[src/rtl/mash_ctrl_pkg.sv]
// mash_ctrl_pkg: shared sequencer states, ratio width, legal integer range and reset ratio
package mash_ctrl_pkg;

    localparam int RATIO_W = 20;
    localparam int INT_MIN = 3;
    localparam int INT_MAX = 11;
    localparam logic [RATIO_W-1:0] RESET_RATIO = 20'h7_0000;

    typedef enum logic [1:0] {IDLE, STEP, DWELL} state_t;

    function automatic logic [RATIO_W-1:0] clamp_ratio(input logic [RATIO_W-1:0] r);
        logic [3:0] ip;
        ip = r[RATIO_W-1 -: 4];
        if (ip < 4'(INT_MIN)) return {4'(INT_MIN), {(RATIO_W-4){1'b0}}};
        if (ip > 4'(INT_MAX)) return {4'(INT_MAX), {(RATIO_W-4){1'b0}}};
        return r;
    endfunction

endpackage

[src/rtl/mash_ratio_stepper.sv]
// mash_ratio_stepper: one ramp step from cur toward tgt, clamped so it never overshoots
module mash_ratio_stepper #(
    parameter int RATIO_W = 20,
    parameter int STEP_W  = 16
) (
    input  logic [RATIO_W-1:0] cur,
    input  logic [RATIO_W-1:0] tgt,
    input  logic [STEP_W-1:0]  step,
    output logic [RATIO_W-1:0] nxt,
    output logic               reached
);

    logic              up;
    logic [RATIO_W:0]  stp;
    logic [RATIO_W:0]  sum;

    // one extra bit catches carry-out on the way up and borrow on the way down
    always_comb begin
        up      = tgt > cur;
        stp     = (RATIO_W+1)'(step);
        sum     = up ? {1'b0, cur} + stp : {1'b0, cur} - stp;
        reached = up ? (sum >= {1'b0, tgt}) : (sum[RATIO_W] || sum <= {1'b0, tgt});
        nxt     = reached ? tgt : sum[RATIO_W-1:0];
    end

endmodule

[src/rtl/mash_ratio_sequencer.sv]
// mash_ratio_sequencer: drives the MASH divide ratio, jumping or ramping to requested targets
// Optional target range clamp at acceptance: define MASH_RATIO_CLAMP_EN
module mash_ratio_sequencer #(
    parameter int                              RATIO_W     = mash_ctrl_pkg::RATIO_W,
    parameter int                              STEP_W      = 16,
    parameter int                              DWELL_W     = 8,
    parameter logic [mash_ctrl_pkg::RATIO_W-1:0] RESET_RATIO = mash_ctrl_pkg::RESET_RATIO
) (
    input  logic               clk,
    input  logic               rst,
    input  logic               req_valid,
    output logic               req_ready,
    input  logic [RATIO_W-1:0] req_ratio,
    input  logic [STEP_W-1:0]  req_step,
    input  logic [DWELL_W-1:0] req_dwell,
    output logic [3:0]         in_i,
    output logic [RATIO_W-5:0] in_f,
    output logic               busy,
    output logic               done
);

    import mash_ctrl_pkg::*;

    state_t             state, state_n;
    logic [RATIO_W-1:0] cur, cur_n, tgt, tgt_n, req_tgt, step_nxt;
    logic [STEP_W-1:0]  step, step_n;
    logic [DWELL_W-1:0] dwell, dwell_n, cnt, cnt_n;
    logic               done_n, reached;

`ifdef MASH_RATIO_CLAMP_EN
    assign req_tgt = clamp_ratio(req_ratio);
`else
    assign req_tgt = req_ratio;
`endif

    assign in_i      = cur[RATIO_W-1 -: 4];
    assign in_f      = cur[RATIO_W-5:0];
    assign req_ready = state == IDLE;
    assign busy      = state != IDLE;

    mash_ratio_stepper #(.RATIO_W(RATIO_W), .STEP_W(STEP_W)) u_stepper (
        .cur     (cur),
        .tgt     (tgt),
        .step    (step),
        .nxt     (step_nxt),
        .reached (reached)
    );

    // state and ratio registers; reset abandons any ramp without a done pulse
    always_ff @(posedge clk) begin
        if (rst) begin
            state <= IDLE;
            cur   <= RESET_RATIO;
            tgt   <= RESET_RATIO;
            step  <= '0;
            dwell <= '0;
            cnt   <= '0;
            done  <= 1'b0;
        end else begin
            state <= state_n;
            cur   <= cur_n;
            tgt   <= tgt_n;
            step  <= step_n;
            dwell <= dwell_n;
            cnt   <= cnt_n;
            done  <= done_n;
        end
    end

    // accept, step and dwell sequencing; the stepper already clamps the final update to tgt
    always_comb begin
        state_n = state;
        cur_n   = cur;
        tgt_n   = tgt;
        step_n  = step;
        dwell_n = dwell;
        cnt_n   = cnt;
        done_n  = 1'b0;
        case (state)
            IDLE: if (req_valid) begin
                tgt_n   = req_tgt;
                step_n  = req_step;
                dwell_n = req_dwell;
                if (req_tgt == cur) done_n = 1'b1;
                else if (req_step == '0) begin
                    cur_n  = req_tgt;
                    done_n = 1'b1;
                end else state_n = STEP;
            end
            STEP: begin
                cur_n   = step_nxt;
                cnt_n   = dwell;
                done_n  = reached;
                state_n = reached ? IDLE : (dwell == '0 ? STEP : DWELL);
            end
            DWELL: begin
                cnt_n   = cnt - 1'b1;
                state_n = cnt == DWELL_W'(1) ? STEP : DWELL;
            end
            default: state_n = IDLE;
        endcase
    end

endmodule

[config.mk]
export PLATFORM = ihp-sg13g2
export DESIGN_NAME = mash_ratio_sequencer
export DESIGN_NICKNAME = d
export VERILOG_FILES = /design/src/rtl/mash_ctrl_pkg.sv /design/src/rtl/mash_ratio_stepper.sv /design/src/rtl/mash_ratio_sequencer.sv
export SDC_FILE = /design/constraint.sdc
export NUM_CORES = 1
export LEC_CHECK = 0
export ABC_AREA = 1
export BUFFER_PORTS_ARGS = -buffer_cell sg13g2_buf_2
export CAP_MARGIN = 20
export CORE_MARGIN = 20
export CORE_UTILIZATION = 60
export CTS_CLUSTER_SIZE = 8
export DETAILED_ROUTE_END_ITERATION = 10
export PLACE_DENSITY_LB_ADDON = 0.08
export SLEW_MARGIN = 20
export SYNTH_ARGS = -nofsm -noshare
export SYNTH_HDL_FRONTEND = slang
export SYNTH_SLANG_ARGS = --single-unit
[constraint.sdc]
create_clock -name clk -period 3.8 [get_ports clk]
set_input_delay 0 -clock clk [delete_from_list [all_inputs] [get_ports clk]]
set_output_delay 0 -clock clk [all_outputs]
set_load 0.1 [all_outputs]
==> metrics.txt, run 1 <==
GRT Util Overall=11.99%; die area=31060 um2; Critical-path top delay cell=dfrbpq_2; First DRT Iteration DRCs=422; GP Congestion=0.5354; Cell variety after synth=33; r2r startpoint=cur[19]; headroom to the max-slew limit=83.87%; part of the Yosys area used for sequential elements=33.00%; CP startpoint=cur[19]; Worst EP arrival=4.14 ns; htree depth=4; Final Util=80.54%; n_taps=0; Hold Path Class=in -> reg; gr ovfl total=0; core area=17970 um2; Yosys top cell by area=dfrbpq_1; Top Layer Used=Metal5; share of cells above drive strength 1=19.09%; Nets=1280; FF-to-FF path depth=41; Post-DRT Antenna Nets=0; Metal4 wire length=2.105 mm; fill count=804; die extent in x=176.2 um; Buffers on Ports=69; Seq cells post-synth=75; antenna violations before repair=0; Clock transition at path regs=0.04 ns; pins over their fanout limit=1; CTS root buf=buf_4; Final Hold Fails=0; synth warn=1; most frequent cell after synthesis=nand2_1; fmax=0.2549 GHz; TritonCTS clock tree=done; final setup violating endpoints=23; Metal2 Wirelength=14.02 mm; Metal3 Wirelength=12.43 mm; fin crit share=103.2%; Syn Std Cell Area=11130 um2; critical path type=reg -> reg; violated checks=fanout limit, setup timing; CTS sink cnt=75; Crit path required time=4.02 ns; row cnt=35; IO Pins=70; critical path peak fanout=6; chip height=176.2 um; Crit. End Element=register; FF-to-FF End=cur[0]; Hold Crit Start=req_step[4]; Post-synth top cells=142 x nand2_1, 100 x inv_1, 96 x a21oi_1, 94 x o21ai_1, 88 x nor2_1; CP dominant cell by count=nand2_2; post-synth top area share=33.00%; n_diodes=0; Residual DRC=0; Bufs on Longest Clock Path=2; vias per cell=5.767; Startpoint Class=register; minimum clock period=3.923 ns; Synth Instances=909; worst hold path depth=4; detailed placer's ending HPWL=21.20 mm; CP max stage delay=0.23 ns; Num CTS Buffers=17; final slew viol count=0; max-cap viol count=0; area grow syn2layout=29.98%; RSZ-0062 raised after global routing=true; Setup WS pre-CTS=-0.05282 ns; DRT Pass-1 Iters=4; global-route wire length before repair=42.67 mm; DR WL/cell=23.14 um; status=finished with violations; worst-case hold path end point=step[4]; Worst-Margin Slew=0.4044 ns; r2r setup slk=-0.12 ns; clk_skew=0.005670 ns; WL final=28.60 mm; Final WS setup=-0.1226 ns; Starting Density=61.96%; vias in the first global route=6569; vias=7128; average size of a mapped cell=12.25 um2; synth top area cells=dfrbpq_1 33%, nand2_1 9.3%, a21oi_1 7.8%; largest net degree at the start of global routing=17; worst-skew pair later-pin latency=0.33 ns; Most used DFF post-synth=dfrbpq_1
-- per-stage QoR --
step / std cells / hold slack [ns] / setup TNS [ns] / instance area, um2
finish: 1236 / 0.2191 / -1.784 / 14470
global route: 1236 / 0.1929 / -9.107 / 14470
floorplan: 983 / 0.09950 / 0 / 11670
detailed placement: 1115 / 0.1804 / -0.5045 / 12670
CTS: 1187 / 0.1946 / 0 / 13880
global placement: 1115 / 0.1700 / 0 / 12670
-- worst max path at each step --
stage	depth (start not counted)	slack [ns]	endpoint
4_1_cts	38	0.006	cur[15]
6_report	41	-0.12	cur[0]
3_3_place_gp	40	0.07	cur[15]
5_1_grt	41	-0.44	cur[0]
3_5_place_dp	38	-0.05	cur[15]
2_1_floorplan	45	0.18	cur[12]
-- cells in the final DEF (no fill, tap or decap), types with 22 or more instances in the layout --
master         instances
nand3_1               41
xnor2_1               33
a21oi_1               93
dlygate4sd3_1         47
buf_2                 77
dfrbpq_1              58
buf_8                 22
tiehi                 75
nor2_1                81
nand2_2               60
nand2_1              125
buf_1                138
o21ai_1               94
inv_1                101
-- registers in the layout, indices dropped and copies added, names as in the netlist --
| name | count |
|---|---|
| cnt | 8 |
| cur | 20 |
| done | 1 |
| dwell | 8 |
| state | 2 |
| step | 16 |
| tgt | 20 |
-- what timing repair did --
action	in CTS	in global routing
endpoints found under the setup margin	23	23
hold buffers	47	0
setup buffers	3	50
gates cloned	0	0
hold endpoints to repair	65	0
resized for setup	2	58
pin swaps	1	44
-- per-layer routing --
layer   track usage (%)  vias to the layer above
Metal3            18.70                      327
Metal2            30.41                     3181
Metal5                0                        -
Metal4           0.2934                        6
Metal1                -                     3614
-- final cells by class --
type	count	area [um2]	share of cell area [%]
tie	75	544.3	3.761
multi-input combinational	682	6490	44.84
timing repair buffer	269	2654	18.34
clock buffer	17	391.9	2.708
inverter	113	660.4	4.563
clock inverter	5	27.22	0.1880
sequential	75	3705	25.60
-- kinds of logic (layout without fill, tap and decap cells) --
| group | after synthesis | count (layout) | synth area share (%) |
|---|---|---|---|
| DFF | 75 | 75 | 33.00 |
| xor gates and xnor gates | 48 | 48 | 6.257 |
| buffers and inverters | 151 | 404 | 9.859 |
| AOI/OAI and AO/OA | 223 | 223 | 19.31 |
| other | 1 | 75 | 0.06518 |
| and+or+nand+nor | 411 | 411 | 31.52 |
-- critical path, delay by kind of cell, from the launching register on --
family	cells	cell delay (ns)
DFF	1	0.23
buffers and inverters	8	0.64
AOI/OAI and AO/OA	3	0.34
xor gates and xnor gates	1	0.21
and+or+nand+nor	29	2.39
Power of run 1 is left out: the tool's default activity adds up to more than one toggle a clock period on the data nets, which glitch-free logic cannot reach.
==> run 2: changes to the inputs <==
--- a/config.mk
+++ b/config.mk
@@ -13,6 +13,7 @@
 export CTS_CLUSTER_SIZE = 8
 export DETAILED_ROUTE_END_ITERATION = 10
 export PLACE_DENSITY_LB_ADDON = 0.08
+export SKIP_CTS_REPAIR_TIMING = 1
 export SLEW_MARGIN = 20
 export SYNTH_ARGS = -nofsm -noshare
 export SYNTH_HDL_FRONTEND = slang
==> run 2 against run 1 <==
  * The run still ends with fanout limit, setup timing unresolved
  * Largest cell class unchanged
  * Clock-buffer cell count unchanged
  * Die area unchanged
  * Non-clock buffer count decreased by 8
  * Clock skew about the same
  * Global-route usage decreased by 0.71 points
  * Setup slack improved by 0.027 ns
==> metrics.txt, run 2 (synthesized netlist as in run 1, its figures left out) <==
status=finished with violations; violated checks=fanout limit, setup timing; Final WS setup=-0.09560 ns (+0.02698 ns); fill count=812 (+1.0%); Nets=1272 (-0.63%); TritonCTS clock tree=done; final slew viol count=0 (unchanged); fmax=0.2567 GHz (+0.69%); area grow syn2layout=29.69%; htree depth=4 (unchanged); Critical-path top delay cell=dfrbpq_1; CTS sink cnt=75 (unchanged); Startpoint Class=register; n_diodes=0 (unchanged); GRT Util Overall=11.29% (-0.71 points); DRT Pass-1 Iters=4 (unchanged); die extent in x=176.2 um (unchanged); Worst EP arrival=4.10 ns (-0.04 ns); Top Registers=cur (20), tgt (20), step (16); Bufs on Longest Clock Path=2 (unchanged); Worst-Margin Slew=0.4315 ns (+0.02714 ns); First DRT Iteration DRCs=461 (+9.2%); max-cap viol count=0 (unchanged); critical path type=reg -> reg; Buffers on Ports=69 (unchanged); detailed placer's ending HPWL=21.20 mm (unchanged); Starting Density=61.96% (unchanged); WL final=28.24 mm (-1.3%); headroom to the max-slew limit=82.79% (-1.1 points); vias in the first global route=6345 (-3.4%); RSZ-0062 raised after global routing=true; fin crit share=102.5% (-0.71 points); critical path peak fanout=7 (+1); CTS root buf=buf_4; CP dominant cell by count=nand2_2; Clock transition at path regs=0.04 ns (about the same); Num CTS Buffers=17 (unchanged); core area=17970 um2 (unchanged); Crit. End Element=register; n_taps=0 (unchanged); share of cells above drive strength 1=19.95% (+0.86 points); minimum clock period=3.896 ns (-0.02698 ns); vias=7056 (-1.0%); die area=31060 um2 (unchanged); most frequent cells in the layout=126 x buf_1, 122 x nand2_1, 101 x inv_1, 94 x o21ai_1, 92 x a21oi_1; GP Congestion=0.5354 (unchanged); Setup TNS Final=-1.074 ns (+0.7093 ns); r2r setup slk=-0.1 ns (+0.03 ns); row cnt=35 (unchanged); IO Pins=70 (unchanged); Post-DRT Antenna Nets=0 (unchanged); pins over their fanout limit=1 (unchanged); CP max stage delay=0.22 ns (about the same); clk_skew=0.005997 ns (+0.0003269 ns); chip height=176.2 um (unchanged); antenna violations before repair=0 (unchanged); global-route wire length before repair=40.24 mm (-5.7%); commonest non-fill, non-tap cell in the layout=buf_1; largest net degree at the start of global routing=17 (unchanged); Final Hold Fails=0 (unchanged); Hold Path Class=in -> reg; DR WL/cell=22.99 um (-0.63%); Residual DRC=0 (unchanged); worst-skew pair later-pin latency=0.33 ns (about the same); vias per cell=5.746 (-0.37%); final setup violating endpoints=20 (-13%); Crit path required time=4.01 ns (about the same); gr ovfl total=0 (unchanged)
## run 2: routing by layer
metal	GRT usage [%]	share of wire, %	wire length [um]
Metal3	18.36	43	12280
Metal4	0.1027	7.2	2029
Metal5	0	0.13	36
Metal2	27.78	49	13890
## run 2: cell type report
type	count	area [um2]	area share [%]
Timing Repair Buffer	261	2596	17.98
Sequential cell	75	3703	25.64
Tie cell	75	544.3	3.769
Clock inverter	5	27.22	0.1885
Clock buffer	17	391.9	2.714
Multi-Input combinational cell	682	6517	45.13
Inverter	113	660.4	4.573
## run 2: stage by stage
| stage | std cells | setup slack [ns] | instance area, um2 | util (%) | hold WS, ns |
|---|---|---|---|---|---|
| final | 1228 | -0.09560 | 14440 | 80.35 | 0.2325 |
| after global routing | 1228 | -0.3973 | 14440 | 80.35 | 0.2013 |
| after CTS | 1137 | -0.08278 | 13090 | 72.81 | -0.1815 |
| after detailed placement | 1115 | -0.05282 | 12670 | 70.48 | 0.1804 |
| after global placement | 1115 | 0.06530 | 12670 | 70.48 | 0.1700 |
| after floorplan | 983 | 0.1771 | 11670 | - | 0.09950 |
## run 2: worst paths after layout
path	end	cells past startpoint	start
hold / removal	step[8]	4	req_step[8]
setup / recovery	cur[12]	39	tgt[17]
setup reg to reg	cur[12]	39	tgt[17]
hold reg to reg	dwell[1]	2	dwell[1]
## run 2: critical path, delay by kind of cell, from the launching register on
kind / cells / cell delay, ns
buffers and inverters: 9 / 0.71
xor gates and xnor gates: 2 / 0.32
AOI/OAI and AO/OA: 2 / 0.18
and+or+nand+nor: 26 / 2.33
DFF: 1 / 0.22
Power of run 2 is left out for the same reason.
==> run 3: changes to the inputs <==
--- a/config.mk
+++ b/config.mk
@@ -10,6 +10,7 @@
 export CAP_MARGIN = 20
 export CORE_MARGIN = 20
 export CORE_UTILIZATION = 60
+export CTS_BUF_LIST = sg13g2_buf_2
 export CTS_CLUSTER_SIZE = 8
 export DETAILED_ROUTE_END_ITERATION = 10
 export PLACE_DENSITY_LB_ADDON = 0.08
==> constraint.sdc (replaced) <==
create_clock -name clk -period 4.54 [get_ports clk]
set_input_delay 0 -clock clk [delete_from_list [all_inputs] [get_ports clk]]
set_output_delay 0 -clock clk [all_outputs]
set_load 0.1 [all_outputs]
==> run 3 against run 2 <==
  * Global-route usage decreased by 0.29 points
  * Non-clock buffer count decreased by 104
  * Critical endpoint is now cur[8]
  * Hold slack got worse by 0.0012 ns
  * Clock skew increased by 0.017 ns
  * Core utilization decreased by 7.4 points
  * The flow finishes with violations (fanout limit)
  * Sequential share of layout area increased by 2.4 points
  * Die area unchanged
  * Critical path depth increased by 2
  * Register-to-register slack improved by 0.49 ns
  * Clock-buffer cell count unchanged
==> metrics.txt, run 3 (synthesized netlist as in run 1, its figures left out) <==
Setup TNS Final=0 ns (+1.074 ns); global-route wire length before repair=39.13 mm (-2.8%); largest net degree at the start of global routing=17 (unchanged); CP max stage delay=0.30 ns (+0.08 ns); Crit path required time=4.75 ns (+0.74 ns); vias in the first global route=6090 (-4.0%); Bufs on Longest Clock Path=2 (unchanged); die area=31060 um2 (unchanged); headroom to the max-slew limit=83.80% (+1.0 points); WL final=26.14 mm (-7.4%); Final Hold Fails=0 (unchanged); worst-skew pair later-pin latency=0.34 ns (about the same); Metal3 usage=17.22% (-1.1 points); Post-DRT Antenna Nets=0 (unchanged); Starting Density=61.96% (unchanged); DRT Pass-1 Iters=5 (+1); RSZ-0062 raised after global routing=false; row cnt=35 (unchanged); DR WL/cell=23.25 um (+1.1%); TritonCTS clock tree=done; GR peak layer=Metal2; Worst EP arrival=4.36 ns (+0.26 ns); detailed placer's ending HPWL=20.64 mm (-2.6%); status=finished with violations; clk_skew=0.02258 ns (+0.01658 ns); final setup violating endpoints=0 (-100%); Hold Path Class=in -> reg; WP buf/inv=4 (-5); GP Congestion=0.5399 (+0.84%); Residual DRC=0 (unchanged); n_diodes=0 (unchanged); share of cells above drive strength 1=15.21% (-4.7 points); fmax=0.2413 GHz (-6.0%); Clock transition at path regs=0.08 ns (+0.04 ns); fin crit share=91.28% (-11 points); gr ovfl total=0 (unchanged); max-cap viol count=0 (unchanged); Critical-path top delay cell=dfrbpq_1; vias=6558 (-7.1%); Crit. End Element=register; minimum clock period=4.144 ns (+0.2484 ns); delay-heaviest family, CP=simple AND/OR/NAND/NOR gates; antenna violations before repair=0 (unchanged); commonest non-fill, non-tap cell in the layout=nand2_1; grt Metal4 use=0.3227% (+0.22 points); CP dominant cell by count=nand2_2; vias per cell=5.835 (+1.5%); n_taps=0 (unchanged); GRT Util Overall=11.00% (-0.29 points); First DRT Iteration DRCs=426 (-7.6%); Startpoint Class=register; most frequent cells in the layout=142 x nand2_1, 105 x inv_1, 96 x a21oi_1, 94 x o21ai_1, 88 x nor2_1; critical path peak fanout=8 (+1); htree depth=4 (unchanged); pins over their fanout limit=1 (unchanged); fill count=932 (+15%); IO Pins=70 (unchanged); core area=17970 um2 (unchanged); GR Util Metal2=27.49% (-0.29 points); CTS root buf=buf_2; Worst-Margin Slew=0.4062 ns (-0.02529 ns); Nets=1168 (-8.2%); Buffers on Ports=69 (unchanged); critical path type=reg -> reg; chip height=176.2 um (unchanged); violated checks=fanout limit; Top Registers=cur (20), tgt (20), step (16); Num CTS Buffers=17 (unchanged); CTS sink cnt=75 (unchanged); die extent in x=176.2 um (unchanged); final slew viol count=0 (unchanged); area grow syn2layout=17.81%
-- run 3: cell types whose count changed in the layout (fill, tap and decap cells not counted), moves of 8 or more --
cell | previous run | this run
buf_1 | 126 | 38
nor2_2 | 17 | 9
dfrbpq_2 | 16 | 0
nor2_1 | 80 | 88
nand2_2 | 63 | 43
dfrbpq_1 | 59 | 75
nand2_1 | 122 | 142
buf_8 | 24 | 0
-- run 3: routing by layer --
metal   vias to the layer above  routed length, um
Metal5                        -                135
Metal4                       10               1581
Metal3                      230              11340
Metal1                     3383                  -
Metal2                     2935              13080
-- run 3: cell type report --
class,instances,area (um2),share of cell area (%)
clock buffer,17,154.2,1.176
tie,75,544.3,4.149
clock inverter,5,27.22,0.2075
multi-input combinational,682,6356,48.45
sequential,75,3674,28.01
timing repair buffer,157,1709,13.03
inverter,113,653.2,4.979
-- run 3: worst paths after layout --
check | from | end | slack, ns | cells after the start
worst max register to register | cur[6] | cur[8] | 0.40 | 41
worst min register to register | dwell[1] | dwell[1] | 0.32 | 2
worst min-delay path | req_step[4] | step[4] | 0.23 | 4
worst max-delay path | cur[6] | cur[8] | 0.40 | 41
-- run 3: tightest hold or removal path: cells and delay by family --
kind                   cells  cell delay [ns]
AOI/OAI and AO/OA          1             0.05
buffers and inverters      3             0.48
-- run 3: through the flow --
stage | cell area, um2 | cells | setup WS, ns | utilization [%] | hold WS [ns]
finish | 13120 | 1124 | 0.3960 | 72.99 | 0.2313
global route | 13120 | 1124 | 0.0007776 | 72.99 | 0.1868
CTS | 12330 | 1076 | 0.3936 | 68.58 | -0.1740
detailed placement | 12140 | 1054 | 0.4214 | 67.57 | 0.1747
global placement | 12140 | 1054 | 0.4904 | 67.57 | 0.1706
floorplan | 11670 | 983 | 0.9171 | - | 0.09950
Power of run 3 is left out for the same reason.
